--- config.mk ---
export PLATFORM = ihp-sg13g2
export DESIGN_NAME = mem_port_arbiter
export DESIGN_NICKNAME = d
export VERILOG_FILES = /design/src/rtl/mips_pkg.sv /design/src/rtl/mem_timeout_ctr.sv /design/src/rtl/mem_port_arbiter.sv
export SDC_FILE = /design/constraint.sdc
export NUM_CORES = 1
export LEC_CHECK = 0
export ABC_AREA = 0
export BUFFER_PORTS_ARGS = -buffer_cell sg13g2_buf_2
export CORE_AREA = 25 25 174 177
export DETAILED_ROUTE_END_ITERATION = 10
export DIE_AREA = 0 0 199 202
export HOLD_SLACK_MARGIN = 0.1
export PLACE_DENSITY = 0.94
export SETUP_SLACK_MARGIN = 0.5
export SYNTH_ARGS = -nofsm -noshare
export SYNTH_HDL_FRONTEND = slang
export SYNTH_SLANG_ARGS = --single-unit
--- constraint.sdc ---
create_clock -name Clk -period 2 [get_ports Clk]
set_clock_uncertainty 0.15 [all_clocks]
set_input_delay 0.2 -clock Clk [delete_from_list [all_inputs] [get_ports Clk]]
set_output_delay 0.2 -clock Clk [all_outputs]
set_load 0.01 [all_outputs]
--- src/rtl/mips_pkg.sv ---
// Shared definitions for the memory-port arbiter: bus width defaults and
// the arbiter state encoding.
package mips_pkg;

   localparam int MIPS_AW = 32;
   localparam int MIPS_DW = 32;

   typedef logic [1:0] arb_state_t;

   // Arbiter states
   localparam arb_state_t IDLE    = 2'd0;
   localparam arb_state_t GRANT_I = 2'd1;
   localparam arb_state_t GRANT_D = 2'd2;
   localparam arb_state_t RESP    = 2'd3;

endpackage

--- src/rtl/mem_timeout_ctr.sv ---
// Counts cycles spent waiting for a memory acknowledge. Cleared on every
// grant; saturates at TIMEOUT-1, where expired is raised.
module mem_timeout_ctr
   import mips_pkg::*;
#(
   parameter int TIMEOUT = 16
) (
   input  logic clk,
   input  logic reset,
   input  logic clear,
   input  logic enable,
   output logic expired
);

   localparam int CW = (TIMEOUT > 1) ? $clog2(TIMEOUT) : 1;
   localparam logic [CW-1:0] LAST = CW'(TIMEOUT - 1);

   logic [CW-1:0] cnt_q;
   logic [CW-1:0] cnt_d;

   assign expired = (cnt_q == LAST);

   // Next count: clear wins, otherwise step while enabled and not yet at the limit
   always_comb begin
      cnt_d = cnt_q;
      if (clear) begin
         cnt_d = '0;
      end else if (enable && !expired) begin
         cnt_d = cnt_q + 1'b1;
      end
   end

   // Counter register
   always_ff @(posedge clk) begin
      if (reset) begin
         cnt_q <= '0;
      end else begin
         cnt_q <= cnt_d;
      end
   end

endmodule

--- src/rtl/mem_port_arbiter.sv ---
// Shares one memory port between instruction fetch (I) and the MEM stage (D).
// Data requests win over fetch because the MEM-stage instruction is older.
// Every Mem* and Ready output comes straight from a flop, so there is no
// combinational path from the request inputs to the memory side.
//
// Handshake: a requester raises xReq and holds it (with address/data) until it
// sees xReady; address/data are captured only on the grant edge. MemReq stays
// high until the cycle MemAck is seen or the timeout expires; MemRData is
// taken only in the MemAck cycle. xReady is a one-cycle pulse, with Err
// alongside it if the access was abandoned on timeout.
module mem_port_arbiter
   import mips_pkg::*;
#(
   parameter int AW      = MIPS_AW,
   parameter int DW      = MIPS_DW,
   parameter int TIMEOUT = 16
) (
   input  logic          Clk,
   input  logic          Reset,
   input  logic          IReq,
   input  logic [AW-1:0] IAddr,
   output logic [DW-1:0] IRData,
   output logic          IReady,
   input  logic          DReq,
   input  logic          DWE,
   input  logic [AW-1:0] DAddr,
   input  logic [DW-1:0] DWData,
   output logic [DW-1:0] DRData,
   output logic          DReady,
   output logic          MemReq,
   output logic          MemWE,
   output logic [AW-1:0] MemAddr,
   output logic [DW-1:0] MemWData,
   input  logic [DW-1:0] MemRData,
   input  logic          MemAck,
   output logic          Err
);

   arb_state_t    state_q,     state_d;
   logic          mem_req_q,   mem_req_d;
   logic          mem_we_q,    mem_we_d;
   logic [AW-1:0] mem_addr_q,  mem_addr_d;
   logic [DW-1:0] mem_wdata_q, mem_wdata_d;
   logic [DW-1:0] i_rdata_q,   i_rdata_d;
   logic [DW-1:0] d_rdata_q,   d_rdata_d;
   logic          i_ready_q,   i_ready_d;
   logic          d_ready_q,   d_ready_d;
   logic          err_q,       err_d;

   logic ctr_clear;
   logic ctr_en;
   logic ctr_expired;

   mem_timeout_ctr #(
      .TIMEOUT (TIMEOUT)
   ) u_timeout_ctr (
      .clk     (Clk),
      .reset   (Reset),
      .clear   (ctr_clear),
      .enable  (ctr_en),
      .expired (ctr_expired)
   );

   // Arbitration and transaction sequencing; Ready/Err default low so they pulse
   always_comb begin
      state_d     = state_q;
      mem_req_d   = mem_req_q;
      mem_we_d    = mem_we_q;
      mem_addr_d  = mem_addr_q;
      mem_wdata_d = mem_wdata_q;
      i_rdata_d   = i_rdata_q;
      d_rdata_d   = d_rdata_q;
      i_ready_d   = 1'b0;
      d_ready_d   = 1'b0;
      err_d       = 1'b0;
      ctr_clear   = 1'b0;
      ctr_en      = 1'b0;
      case (state_q)
         IDLE: begin
            if (DReq) begin
               state_d     = GRANT_D;
               mem_req_d   = 1'b1;
               mem_we_d    = DWE;
               mem_addr_d  = DAddr;
               mem_wdata_d = DWData;
               ctr_clear   = 1'b1;
            end else if (IReq) begin
               state_d     = GRANT_I;
               mem_req_d   = 1'b1;
               mem_we_d    = 1'b0;
               mem_addr_d  = IAddr;
               mem_wdata_d = '0;
               ctr_clear   = 1'b1;
            end
         end
         GRANT_I, GRANT_D: begin
            if (MemAck || ctr_expired) begin
               state_d   = RESP;
               mem_req_d = 1'b0;
               if (state_q == GRANT_D) begin
                  d_ready_d = 1'b1;
               end else begin
                  i_ready_d = 1'b1;
               end
            end else begin
               ctr_en = 1'b1;
            end
            // An ack in the last counter cycle still counts as a completion
            if (MemAck) begin
               if (state_q == GRANT_I) begin
                  i_rdata_d = MemRData;
               end else if (!mem_we_q) begin
                  d_rdata_d = MemRData;
               end
            end else if (ctr_expired) begin
               err_d = 1'b1;
               if (state_q == GRANT_I) begin
                  i_rdata_d = '0;
               end else begin
                  d_rdata_d = '0;
               end
            end
         end
         RESP: begin
            state_d = IDLE;
         end
         default: begin
            state_d = IDLE;
         end
      endcase
   end

   // State and registered outputs; reset abandons any transaction in flight
   always_ff @(posedge Clk) begin
      if (Reset) begin
         state_q     <= IDLE;
         mem_req_q   <= 1'b0;
         mem_we_q    <= 1'b0;
         mem_addr_q  <= '0;
         mem_wdata_q <= '0;
         i_rdata_q   <= '0;
         d_rdata_q   <= '0;
         i_ready_q   <= 1'b0;
         d_ready_q   <= 1'b0;
         err_q       <= 1'b0;
      end else begin
         state_q     <= state_d;
         mem_req_q   <= mem_req_d;
         mem_we_q    <= mem_we_d;
         mem_addr_q  <= mem_addr_d;
         mem_wdata_q <= mem_wdata_d;
         i_rdata_q   <= i_rdata_d;
         d_rdata_q   <= d_rdata_d;
         i_ready_q   <= i_ready_d;
         d_ready_q   <= d_ready_d;
         err_q       <= err_d;
      end
   end

   assign MemReq   = mem_req_q;
   assign MemWE    = mem_we_q;
   assign MemAddr  = mem_addr_q;
   assign MemWData = mem_wdata_q;
   assign IRData   = i_rdata_q;
   assign DRData   = d_rdata_q;
   assign IReady   = i_ready_q;
   assign DReady   = d_ready_q;
   assign Err      = err_q;

endmodule

# ---- Yosys cells after proc, flatten, opt, wreduce, memory -nomap -nowiden
# Cells that the tools add are included.
dict set report classes {
  add_sub_neg 1
  n_bitwise 3
  muxes 31
  reduce_logical 16
  n_eq_ne 7
}
# op count
set op_table {}
lappend op_table {{32-bit two-way mux} 13}
lappend op_table {{1-bit two-way mux} 13}
lappend op_table {{2-bit two-way mux} 3}
lappend op_table {{2-bit one-hot mux with 3 select lines} 1}
lappend op_table {{3-bit AND reduction} 2}
lappend op_table {{2-bit nonzero test} 3}
lappend op_table {{3-bit OR reduction} 2}
lappend op_table {{4-bit by 1-bit adder with 4-bit output (second input constant)} 1}
lappend op_table {{2-bit equality test (second input constant)} 2}
lappend op_table {{4-bit equality test (second input constant)} 1}
lappend op_table {{2-bit inequality test (second input constant)} 2}
lappend op_table {{2-bit AND reduction} 2}
lappend op_table {{4-bit AND reduction} 1}
lappend op_table {{2-bit OR reduction} 2}
lappend op_table {{3-bit inequality test (second input constant)} 1}
lappend op_table {{1-bit NOT} 3}
lappend op_table {{2-bit by 1-bit equality test with 1-bit output (second input constant)} 1}
lappend op_table {{2-bit zero test} 1}
lappend op_table {{1-bit one-hot mux with 2 select lines} 1}
lappend op_table {{1-bit logical AND} 1}
lappend op_table {{1-bit zero test} 1}
lappend op_table {{1-bit logical OR} 1}
dict set report word_totals {
  out_inout_bits 133
  ff_bits 139
  elab_cells 69
}

# ---- Longest topological paths before layout
dict set report logic_depth {
  depth_word 5
  mapped_depth 7
}

# ---- Cells and area by module
# From an unflattened synthesis, not the netlist that was laid out.
dict set report unflattened {
  cells_unflattened 691
  hier_area_um2 12838.7
}
# mod instances cells_per_inst area_per_inst_um2 seq_area_each_um2
set modules_own_cells {}
lappend modules_own_cells {mem_port_arbiter 1 669 12466.7 6613.5}
lappend modules_own_cells {mem_timeout_ctr 1 22 372.0 196.0}

# ---- Worst setup path before layout
# Ideal clock, no wire load.
dict set report synth_path {
  path_type {reg2reg}
  start {register u_timeout_ctr.cnt_q[0]}
  end {register d_rdata_q[10], in the netlist DRData[10]}
  stages_incl_launch_ff 6
  setup_slack_ns 0.863
  synth_period_minus_slack_ns 1.137
  t_arrival_ns 0.869
  required_ns 1.732
  path_cell_list {dfrbpq_1 > nand4_1 > nor3_2 > nor2_2 > buf_8 > mux2_1}
}
dict set report synth_between {
  elab_chain_cells 3
}
# element line
set synth_rtl {}
lappend synth_rtl {{start: declaration} mem_timeout_ctr.sv:18} ;# logic [CW-1:0] cnt_q;
lappend synth_rtl {{start signal: assignment} mem_timeout_ctr.sv:38} ;# cnt_q <= cnt_d;
lappend synth_rtl {{4-bit equality test} mem_timeout_ctr.sv:21} ;# assign expired = (cnt_q == LAST);
lappend synth_rtl {{2-bit nonzero test (no line)} --}
lappend synth_rtl {{4-bit AND reduction (no line)} --}
lappend synth_rtl {{end signal: assignment} mem_port_arbiter.sv:153} ;# d_rdata_q <= d_rdata_d;
lappend synth_rtl {{end: declaration} mem_port_arbiter.sv:45} ;# logic [DW-1:0] d_rdata_q, d_rdata_d;
# No other way between the ends.
# A chain may end at the register's enable or synchronous reset.

# ---- Final worst setup path
dict set report layout_path {
  start {input port Reset}
  end {register mem_addr_q[24], in the netlist MemAddr[24]}
}
# element line
set layout_lines {}
lappend layout_lines {{start: declaration} mem_port_arbiter.sv:19} ;# input logic Reset,
lappend layout_lines {{end signal: assignment} mem_port_arbiter.sv:150} ;# mem_addr_q <= mem_addr_d;
lappend layout_lines {{end: declaration} mem_port_arbiter.sv:42} ;# logic [AW-1:0] mem_addr_q, mem_addr_d;
# No word-level cell between the ends.

==> impl_results.md <==
* Post-DP HPWL at approximately 24000 um
* Synth cell types at 31
* Setup-failing EPs final at 0
* XOR/XNOR Fraction of Synth Area at less than 1%
* P_sw at 1710 uW
* Pre-CTS WS at 504 ps
* Vias at 7158
* Syn Inst Count at 623
* Cells after DPL at between 1000 and 1500
* Largest fanout on the critical path at 8
* Worst IR drop on VDD at 7980 uV
* Net Sw Frac at 19.8%
* RSZ-0062 raised after global routing: yes
* Worst Path Arrival at 1560 ps
* Clock transition at the registers of the reported paths at 20 ps
* Row count at 39
* Final hold vios at 0
* Hold depth at 2
* FILL cells at 640
* Clock latency on the worst-skew pair at ~360 ps
* CTS Buffer Depth at 3
* Reg2Reg Depth at 6
* Setup_tns at 0 ps
* TAP cells at 0
* Comb pwr share at 12.2%
* CTS tree: built
* Launching element type of the critical path: primary input
* Mapped Area at approximately 0.012 mm^2
* WP buf/inv at 6
* First-pass GRT wire length at 57900 um
* CP Class: in2reg
* Starting DRT DRC Count at 726
* Crit path launch: Reset
* Multi-input logic area at 0.00411 mm^2
* Antenna Cells at 0
* Reg-to-reg slack, setup at 550 ps
* DRC viols at 0
* Slowest cell on crit path: dlygate4sd3_1
* Max-slew headroom at 90.5%
* Slew @ Worst Pin at 239 ps
* Initial core utilization at 53.4%
* Sequential cell area at around 0.007 mm^2
* Non-Filler Instances at 1234
* # nets final at 1359
* Max incr delay on CP at ~380 ps
* Largest family of logic cells by synthesized area: simple AND/OR/NAND/NOR gates
* Hold Startpoint: MemWData[11]
* Die Ht at 202 um
* Drt first pass iters at 5
* Leak at between 0.3 and 0.4 uW
* Most common cell after layout, fill and taps aside: buf_2
* Warnings, synthesis at 1
* Simple-Gate Fraction of Synth Area at 18.5%
* Max-fanout violation count at 1
* CP Cell Sequence: dlygate4sd3_1 > buf_2 > buf_1 > buf_1 > buf_1 > buf_1 > nor3_1
* Stages on worst setup path at 7
* Core footprint at 0.0219 mm^2
* CTS Root Cell: buf_8
* DIE AREA at 0.0402 mm^2
* CTS sink cnt at 139
* CP top delay family: buffers and inverters
* Share of layout cells above drive strength 1 at 27.5%
* Crit end category: flop
* Critical R2R Capture: MemAddr[24]
* Tmin final at 1520 ps
* Outcome: finished, violations left
* Wire length per cell at 32.9 um
* Gpl congestion at 0.591
* Highest clock rate at 659 MHz
* Via density per instance at 5.80
* Hold Crit Class: reg2reg
* Post-synthesis sequential area ratio at 58.3%
* Worst Slack Setup Final at 482 ps
* Die width at 199 um
* Yosys reg bits at 139
* Fin util at 85.7%
* Area grow syn2layout at 60.5%
* CP required at 2040 ps
* Compound-Gate Fraction of Synth Area at a little over 6%
* Internal at between 6000 and 7000 uW
* Failing checks: max-fanout violations
* Final Max Tran Viols at 0
* Num CTS Buffers at between 40 and 50
* Hold path endpoint: MemWData[11]
* Worst R2R Start: state_q[0]
* CTS H-tree depth at 5
* Final Power at 8660 uW
* Largest net degree at the start of global routing at 17
* ANT nets after route at 0
* Remaining global-route overflow at 0
* Mux share of post-synthesis cell area at 9.98%
* Most frequent cells in the layout: buf_2, dfrbpq_1, tiehi
* I/O pins at 267
* Post-route clock period utilization at 75.9%
* Power share of the clock group at approximately two fifths
* Vias in the first global route at roughly 7000
* Cell repeated most along the worst path: buf_1
* Max-cap violations at 0
* Initial antenna violation count at 0
* Port bufs at between 200 and 300
* Cell Pwr Density at 462 mW/mm^2
* Syn_area_per_cell at 18.7 um^2
* Share of power burned in registers at 47.7%
* GRT Overall Usage at 13.1%
* Drt total wl at 40600 um
==> how the worst max path moves through the flow <==
stage | endpoint | slack (ps)
after global routing | MemAddr[24] | 450
after floorplan | DRData[10] | 860
after CTS | DRData[0] | 500
after global placement | DRData[29] | 540
final | MemAddr[24] | 480
after detailed placement | DRData[30] | 500
==> through the flow <==
| step | area (um^2) | hold WS [ps] |
|---|---|---|
| floorplan | 12700 | 138 |
| global placement | 14900 | 120 |
| detailed placement | 14900 | 125 |
| CTS | 18700 | 132 |
| global route | 18700 | 146 |
| finish | 18700 | 131 |
==> worst min-delay path, stage by stage, from the launching register on <==
cell and delay (ps):
dfrbpq_1 170, nand2_1 40, o21ai_1 40
==> synth_stat cells, drive strengths merged <==
| cell type | count | area (um^2) |
|---|---|---|
| a21o | 1 | 12.7 |
| a21oi | 1 | 9.07 |
| a22oi | 32 | 347 |
| and2 | 34 | 308 |
| and4 | 2 | 29.0 |
| buf | 44 | 537 |
| dfrbpq | 139 | 6810 |
| dlygate4sd2 | 2 | 29.0 |
| inv | 36 | 198 |
| mux2 | 64 | 1160 |
| nand2 | 35 | 258 |
| nand2b | 3 | 27.2 |
| nand3 | 1 | 9.07 |
| nand3b | 1 | 12.7 |
| nand4 | 2 | 21.8 |
| nor2 | 106 | 780 |
| nor2b | 35 | 318 |
| nor3 | 41 | 386 |
| o21ai | 38 | 345 |
| or2 | 1 | 9.07 |
| tiehi | 1 | 7.26 |
| xnor2 | 2 | 29.0 |
| xor2 | 2 | 29.0 |
==> cell type report <==
type,count,share of cell area (%)
Inverter,36,1.06
Multi-Input combinational cell,401,21.9
Sequential cell,139,36.3
Timing Repair Buffer,459,26.9
Clock buffer,49,8.02
Clock inverter,11,0.319
Tie cell,139,5.38
==> cell families after synthesis <==
| kind of cell | count (synthesis) |
|---|---|
| flops | 139 |
| mux | 64 |
| simple gates | 261 |
| other cells | 1 |
| xor+xnor | 4 |
| buf+inv | 82 |
| compound gates | 72 |
==> registers in the layout, indices dropped and copies added, names as in the netlist <==
name / cells
state_q: 2
MemAddr: 32
Err: 1
IReady: 1
u_timeout_ctr.cnt_q: 4
IRData: 32
DRData: 32
MemReq: 1
MemWE: 1
DReady: 1
MemWData: 32
==> per-layer routing <==
layer | wire (um) | track usage [%]
Metal2 | 22000 | 35.5
Metal3 | 15300 | 17.2
Metal4 | 3210 | 1.66
Metal5 | 26 | 0
==> power groups by stage <==
stage | sequential (uW) | clock, uW | combinational (uW)
2_1_floorplan | 4160 | 0 | 438
3_3_place_gp | 4130 | 0 | 771
3_5_place_dp | 4140 | 0 | 790
4_1_cts | 4110 | 3430 | 977
5_1_grt | 4140 | 3620 | 1130
6_report | 4130 | 3470 | 1060
==> timing repair <==
item	CTS	global route
gates resized for setup	2	9
setup endpoints to repair	9	69
gates cloned	0	0
endpoints found under the hold margin	138	0
hold buffers	133	0
pin swaps	0	2
setup buffers	0	4
No activity file was read; power rests on OpenSTA's default activity.
